## config.mk

```make
export PLATFORM = asap7
export DESIGN_NAME = bus_region_decoder
export DESIGN_NICKNAME = d
export VERILOG_FILES = /design/src/rtl/bus_region_decoder.sv
export SDC_FILE = /design/constraint.sdc
export NUM_CORES = 1
export LEC_CHECK = 0
export BUFFER_PORTS_ARGS = -buffer_cell BUFx2_ASAP7_75t_R
export CAP_MARGIN = 15
export CORE_MARGIN = 1
export CORE_UTILIZATION = 25
export CORNER = WC
export DETAILED_ROUTE_END_ITERATION = 12
export HOLD_SLACK_MARGIN = 12.0
export PLACE_DENSITY = 0.6
export SLEW_MARGIN = 30
export SYNTH_ARGS = -nofsm -noshare
export SYNTH_HDL_FRONTEND = slang
export SYNTH_SLANG_ARGS = --single-unit
```

## constraint.sdc

```tcl
# times in ps, capacitances in fF
create_clock -name clk_i -period 580 [get_ports clk_i]
set_input_delay 145 -clock clk_i [delete_from_list [all_inputs] [get_ports clk_i]]
set_output_delay 145 -clock clk_i [all_outputs]
set_load 2 [all_outputs]
```

## src/rtl/bus_region_decoder.sv

```systemverilog
// bus_region_decoder: decodes an address field to one of NS slaves, runs a registered
// request/ready handshake and returns data with a one-cycle ack, or err on unmapped/timeout.
module bus_region_decoder #(
    parameter int AW       = 32,
    parameter int DW       = 32,
    parameter int NS       = 4,
    parameter int SEL_LO   = 7,
    parameter int SEL_BITS = 2,
    parameter int TIMEOUT  = 15
) (
    input  logic             clk_i,
    input  logic             rst_ni,
    input  logic             req_i,
    input  logic             we_i,
    input  logic [AW-1:0]    addr_i,
    input  logic [DW-1:0]    wdata_i,
    output logic [DW-1:0]    rdata_o,
    output logic             ack_o,
    output logic             err_o,
    output logic             busy_o,
    output logic [NS-1:0]    s_sel_o,
    output logic             s_we_o,
    output logic [AW-1:0]    s_addr_o,
    output logic [DW-1:0]    s_wdata_o,
    input  logic [NS*DW-1:0] s_rdata_i,
    input  logic [NS-1:0]    s_ready_i
);
    localparam logic [1:0] IDLE = 2'd0;
    localparam logic [1:0] WAIT = 2'd1;
    localparam logic [1:0] DONE = 2'd2;
    localparam logic [1:0] ERR  = 2'd3;
    localparam logic [SEL_BITS:0] NS_W = (SEL_BITS+1)'(NS);

    logic [1:0]          state_q, state_d;
    logic [7:0]          cnt_q, cnt_d;
    logic [NS-1:0]       sel_q, sel_d, dec;
    logic                we_q, we_d, ack_q, ack_d, err_q, err_d, busy_q, busy_d;
    logic [AW-1:0]       addr_q, addr_d;
    logic [DW-1:0]       wdata_q, wdata_d, rdata_q, rdata_d, rd;
    logic [SEL_BITS-1:0] idx;
    logic                hit, rdy;

    always_comb begin
        idx = addr_i[SEL_LO +: SEL_BITS];
        hit = {1'b0, idx} < NS_W;
        rd  = '0;
        for (int i = 0; i < NS; i++) begin
            dec[i] = idx == SEL_BITS'(i);
            rd     = sel_q[i] ? s_rdata_i[i*DW +: DW] : rd;
        end
        // sel_q is one-hot in WAIT, so only the selected slave's ready counts
        rdy     = |(s_ready_i & sel_q);
        state_d = state_q;
        cnt_d   = cnt_q;
        sel_d   = sel_q;
        we_d    = we_q;
        addr_d  = addr_q;
        wdata_d = wdata_q;
        rdata_d = rdata_q;
        ack_d   = 1'b0;
        err_d   = 1'b0;
        case (state_q)
            IDLE: if (req_i) begin
                we_d    = we_i;
                addr_d  = addr_i;
                wdata_d = wdata_i;
                cnt_d   = '0;
                sel_d   = hit ? dec : '0;
                state_d = hit ? WAIT : ERR;
            end
            WAIT: if (rdy) begin
                rdata_d = we_q ? rdata_q : rd;
                sel_d   = '0;
                we_d    = 1'b0;
                state_d = DONE;
            end else if (cnt_q == 8'(TIMEOUT - 1)) begin
                sel_d   = '0;
                we_d    = 1'b0;
                state_d = ERR;
            end else begin
                cnt_d = (cnt_q == 8'hff) ? cnt_q : cnt_q + 8'd1;
            end
            DONE: begin
                ack_d   = 1'b1;
                state_d = IDLE;
            end
            default: begin
                ack_d   = 1'b1;
                err_d   = 1'b1;
                we_d    = 1'b0;
                rdata_d = '0;
                state_d = IDLE;
            end
        endcase
        busy_d = state_d != IDLE;
    end

    always_ff @(posedge clk_i or negedge rst_ni) begin
        if (!rst_ni) begin
            state_q <= IDLE;
            cnt_q   <= '0;
            sel_q   <= '0;
            we_q    <= 1'b0;
            addr_q  <= '0;
            wdata_q <= '0;
            rdata_q <= '0;
            ack_q   <= 1'b0;
            err_q   <= 1'b0;
            busy_q  <= 1'b0;
        end else begin
            state_q <= state_d;
            cnt_q   <= cnt_d;
            sel_q   <= sel_d;
            we_q    <= we_d;
            addr_q  <= addr_d;
            wdata_q <= wdata_d;
            rdata_q <= rdata_d;
            ack_q   <= ack_d;
            err_q   <= err_d;
            busy_q  <= busy_d;
        end
    end

    assign rdata_o   = rdata_q;
    assign ack_o     = ack_q;
    assign err_o     = err_q;
    assign busy_o    = busy_q;
    assign s_sel_o   = sel_q;
    assign s_we_o    = we_q;
    assign s_addr_o  = addr_q;
    assign s_wdata_o = wdata_q;
endmodule
```

Word level (Yosys, flattened, before mapping)
Cells that the tools add are included.
W data, S select, Z words.
{"block": "totals", "ff_bits": 114, "input_bits": 200}
{"block": "op_classes", "n_addsub": 1, "n_eq_ne": 14, "mux": 26, "n_bitwise": 3, "n_reduce_logical": 13}
{"operator": "$mux W32", "n": 6}
{"operator": "$pmux W32 S2", "n": 1}
{"operator": "$mux W8", "n": 4}
{"operator": "$pmux W8 S2", "n": 1}
{"operator": "$mux W4", "n": 3}
{"operator": "$ne A2 B2 Y1 const B", "n": 6}
{"operator": "$reduce_and A3 Y1", "n": 3}
{"operator": "$add A8 B1 Y8 const B", "n": 1}
{"operator": "$eq A8 B4 Y1 const B", "n": 1}
{"operator": "$eq A8 B8 Y1 const B", "n": 1}
{"operator": "$pmux W4 S2", "n": 1}
{"operator": "$eq A2 B2 Y1 const B", "n": 3}
{"operator": "$mux W2", "n": 3}
{"operator": "$mux W1", "n": 5}
{"operator": "$reduce_and A5 Y1", "n": 1}
{"operator": "$and A4 B4 Y4", "n": 1}
{"operator": "$eq A2 B1 Y1 const B", "n": 2}
{"operator": "$logic_not A2 Y1", "n": 2}
{"operator": "$pmux W2 S2", "n": 1}
{"operator": "$reduce_bool A2 Y1", "n": 2}
{"operator": "$reduce_or A2 Y1", "n": 2}
{"operator": "$reduce_or A4 Y1", "n": 1}
{"operator": "$ne A3 B3 Y1 const B", "n": 1}
{"operator": "$pmux W1 S3", "n": 1}
{"operator": "other kinds (3)", "n": 4}

Logic depth before layout (Yosys ltp)
{"block": "depth", "depth_word": 7, "ltp_mapped": 8}

Worst setup path after synthesis
OpenSTA, ideal clock, no wires.
{"block": "synth_timing", "path_kind": "register -> register", "startpoint": "register cnt_q[0]", "endpoint": "register cnt_q[1]", "setup_time_ps": 35.5, "arrival_time_ps": 418.3, "t_required_ps": 544.5, "slack_ps": 126.2, "stages_incl_launch_ff": 6, "path_buffers": 0, "period_less_slack_ps": 453.8, "cell_sequence": "DFFASRHQNx1 > OR4x2 > OR3x1 > OR3x1 > AOI21x1 > AO221x2"}
{"block": "synth_between", "elab_chain_len": 5, "elab_cells_between_ends": 10, "classes_between": "add/sub: 1; eq/ne: 4; mux: 4; reduce/logical: 1"}
{"item": "from (decl)", "line_no": "35", "rtl": "logic [7:0] cnt_q, cnt_d;"}
{"item": "from (signal assigned)", "line_no": "112", "rtl": "cnt_q <= cnt_d;"}
{"item": "$add A8 B1 Y8", "line_no": "81", "rtl": "cnt_d = (cnt_q == 8'hff) ? cnt_q : cnt_q + 8'd1;"}
{"item": "$mux W8", "line_no": "81"}
{"item": "$mux W8", "line_no": "76", "rtl": "end else if (cnt_q == 8'(TIMEOUT - 1)) begin"}
{"item": "$mux W8", "line_no": "71", "rtl": "WAIT: if (rdy) begin"}
{"item": "$pmux W8 S2", "line_no": "62", "rtl": "case (state_q)"}
Parallel ways exist; a longest one is shown, timed or not. The select of a mux whose other input is x is not followed.
A chain may end at the register's enable or synchronous reset.

Worst setup path in the final report
{"block": "layout_timing", "startpoint": "register sel_q[2] (netlist: s_sel_o[2])", "endpoint": "output s_sel_o[2]"}
{"item": "from (decl)", "line_no": "36", "rtl": "logic [NS-1:0] sel_q, sel_d, dec;"}
{"item": "from (signal assigned)", "line_no": "113", "rtl": "sel_q <= sel_d;"}
{"item": "to (decl)", "line_no": "21", "rtl": "output logic [NS-1:0] s_sel_o,"}
No word-level cell between the ends.

==> flow_summary.toml <==
[global_routing]
overflow = 0
track_usage_pct = 7.08
first_global_vias = 7034
grt_max_degree = 69
grt_pass1_wl_um = 3790

[power]
power.leakage_nw = 1250
p_per_area_mw_per_mm2 = 8930
ir_worst_vdd_v = 0.00181

[detailed_routing]
via_per_inst = 6.39
antenna_left = 0
vias = 7380
wl_per_cell_um = 2.15
dr.pass1.iters = 6
wirelength_um = 2490
drc_errors = 0
drt_iter0_drc = 235

[critical_path]
crit_chain = "INVx2, BUFx2, BUFx2"
arrival_ps = 401
startpoint_type = "register"
worstSetupPathType = "register to primary output"
ff2ff_path_depth = 5
critPathRequiredTime_ps = 435
max_stage_delay_ps = 98
cp_slowest_cell = "DFFASRHQNx1"
critPathCaptureType = "primary output"
cpMostUsedCell = "BUFx2"
path_max_fanout = 33

[cells_and_area]
drive_gt1_share_pct = 46.4
nets = 1206
antenna_cells = 0
area_delta_synth_final_pct = 40.7

[synth]
yosys_warnings = 1
synthCells = 593
syn_area_um2 = 86.8
async_flop_share_pct = 100
ys_ff_latch = 114
synthSimpleGateAreaFrac_pct = 10.3
synth_comb_area_leader = "compound AO/OA/AOI/OAI gates"
yosysUniqueCellTypes = 31
synth-xor-area-share_pct = 0.185
synth-adder-area-share_pct = 0
ys_dominant_reg_cell = "DFFASRHQNx1"
synth-seq-area-share_pct = 49.8
synth_area_per_cell_um2 = 0.146
synth_compound_area_share_pct = 30.0

[placed_design]
gp_congestion = 0.551
dp_hpwl_um = 1940
place_ws_ps = 89.7
portBuffers = 303

[die]
fp.dieH_um = 20.6
initial_utilization_pct = 25.4
num_rows = 68
core-area_um2 = 341
die_w_um = 20.6
io_pins = 304
dieArea_um2 = 426

[clock_tree]
cts_made_buffers = 17
clkTransAtPathRegs_ps = 22
clk_latency_ps = 124
cts_tree = "done"
numClockSinks = 114
clock_path_buffers = 2
ctsHoldBuffers = 0
root_buffer = "BUFx4"
h-tree-depth = 4

[timing]
worst_pin_slew_ps = 214
worst_slack_ps = 34.1
fin_crit_sh_pct = 94.1
timing.fmax_ghz = 1.83
setup_viol = 0
grt_setup_unrepaired = "false"
fin_tns_setup_ps = 0
slew_headroom_pct = 33.1
fin_skew_ps = 8.63
hold_violations = 0
final_max_slew_viol_count = 0
period_needed_ps = 546
whs_ps = 23.9

[worst_hold_path]
hold_path.class = "primary input to asynchronous set/reset pin"

[status]
status = "finished clean"

[flow_run]
max_cap_violations = 0
==> path summary, 6_finish.rpt <==
kind	startpoint	endpoint	slack, ps
setup / recovery	s_sel_o[2]	s_sel_o[2]	34
hold / removal	rst_ni	rdata_o[22]	24
setup reg to reg	cnt_q[0]	cnt_q[1]	84
hold reg to reg	rdata_o[12]	rdata_o[12]	82
max in group asynchronous	rst_ni	rdata_o[6]	361
min in group clk_i	addr_i[7]	s_sel_o[2]	42
==> placed cells by master (no fill, tap or decap), types with 3 or more instances in the layout <==
cell         Yosys  final
OR2x2            3      3
OAI21x1          4      4
AO21x1          70     70
AO221x2          3      3
OR3x1            6      6
INVx4            0      4
NAND2x1          5      5
NOR2x1           3      3
BUFx5            0      5
AOI22x1         34     34
AND3x1           6      6
BUFx6f           0      4
INVx3            0      3
INVx1          116    115
DFFASRHQNx1    114    114
TIEHIx1          1    114
AO221x1         32     32
OAI22x1         35     35
AND2x2          66     66
OA21x2          34     34
BUFx10           0     18
BUFx2           36    313
==> area by class of cell <==
type                            count  area, um^2
Fill cell                        1710         219
Multi-Input combinational cell    317        35.1
Clock buffer                       22        4.10
Sequential cell                   114        43.2
Clock inverter                     10       0.904
Inverter                          117        5.15
Tap cell                          136        3.97
Timing Repair Buffer              325        24.8
Tie cell                          114        4.99
==> worst max-delay path: cells and delay by family (launching register included) <==
| family | cells | cell delay, ps |
|---|---|---|
| buffers and inverters | 3 | 173 |
| flip-flops | 1 | 98 |
==> power by group <==
part | leakage (nW) | total [W] | internal [W] | switching, W
Clock | 98.1 | 0.000203 | 0.000120 | 0.0000828
Sequential | 250 | 0.000337 | 0.000295 | 0.0000416
Combinational | 898 | 0.000551 | 0.000257 | 0.000293
Total | 1250 | 0.00109 | 0.000673 | 0.000417
==> layer usage <==
layer,vias up,routed length (um),track usage (%)
M5,0,273,4.81
M7,-,0,0
M3,497,1100,13.0
M4,246,226,2.66
M6,0,0,0
M2,3904,882,14.6
M1,2733,-,-
==> synthesized netlist by cell type, types with 4 or more instances <==
cell / count / area, um^2
OAI21x1: 4 / 0.467
DFFASRHQNx1: 114 / 43.2
AND2x2: 66 / 5.77
BUFx3: 8 / 0.700
OR3x1: 6 / 0.525
OAI22x1: 35 / 5.10
AND3x1: 6 / 0.525
BUFx2: 36 / 2.62
NAND2x1: 5 / 0.437
AO21x1: 70 / 6.12
AO221x1: 32 / 4.67
AOI22x1: 34 / 4.96
OA21x2: 34 / 3.47
INVx1: 116 / 5.07
==> state kept, by name, indices dropped and copies added, names as in the netlist <==
signal	cells
rdata_o	32
s_addr_o	32
s_wdata_o	32
cnt_q	8
s_sel_o	4
state_q	2
ack_o	1
busy_o	1
err_o	1
s_we_o	1
==> logic make-up after synthesis <==
family          count (synthesis)
xor+xnor                        1
simple gates                   98
buf+inv                       161
compound gates                218
flops                         114
other cells                     1
==> through the flow <==
step	util [%]	area (um^2)	std cells	total power, W
2_1_floorplan	-	91.7	706	0.000733
3_3_place_gp	34.2	116	1121	0.000892
3_5_place_dp	34.2	116	1121	0.000895
4_1_cts	35.6	121	1153	0.00110
5_1_grt	35.8	122	1155	0.00114
6_report	35.8	122	1155	0.00109
==> what timing repair did <==
| item | CTS | global route |
|---|---|---|
| setup buffers | 0 | 0 |
| gates resized for setup | 0 | 2 |
| setup endpoints to repair | 0 | 2 |
Power figures use the tool's default switching activity.
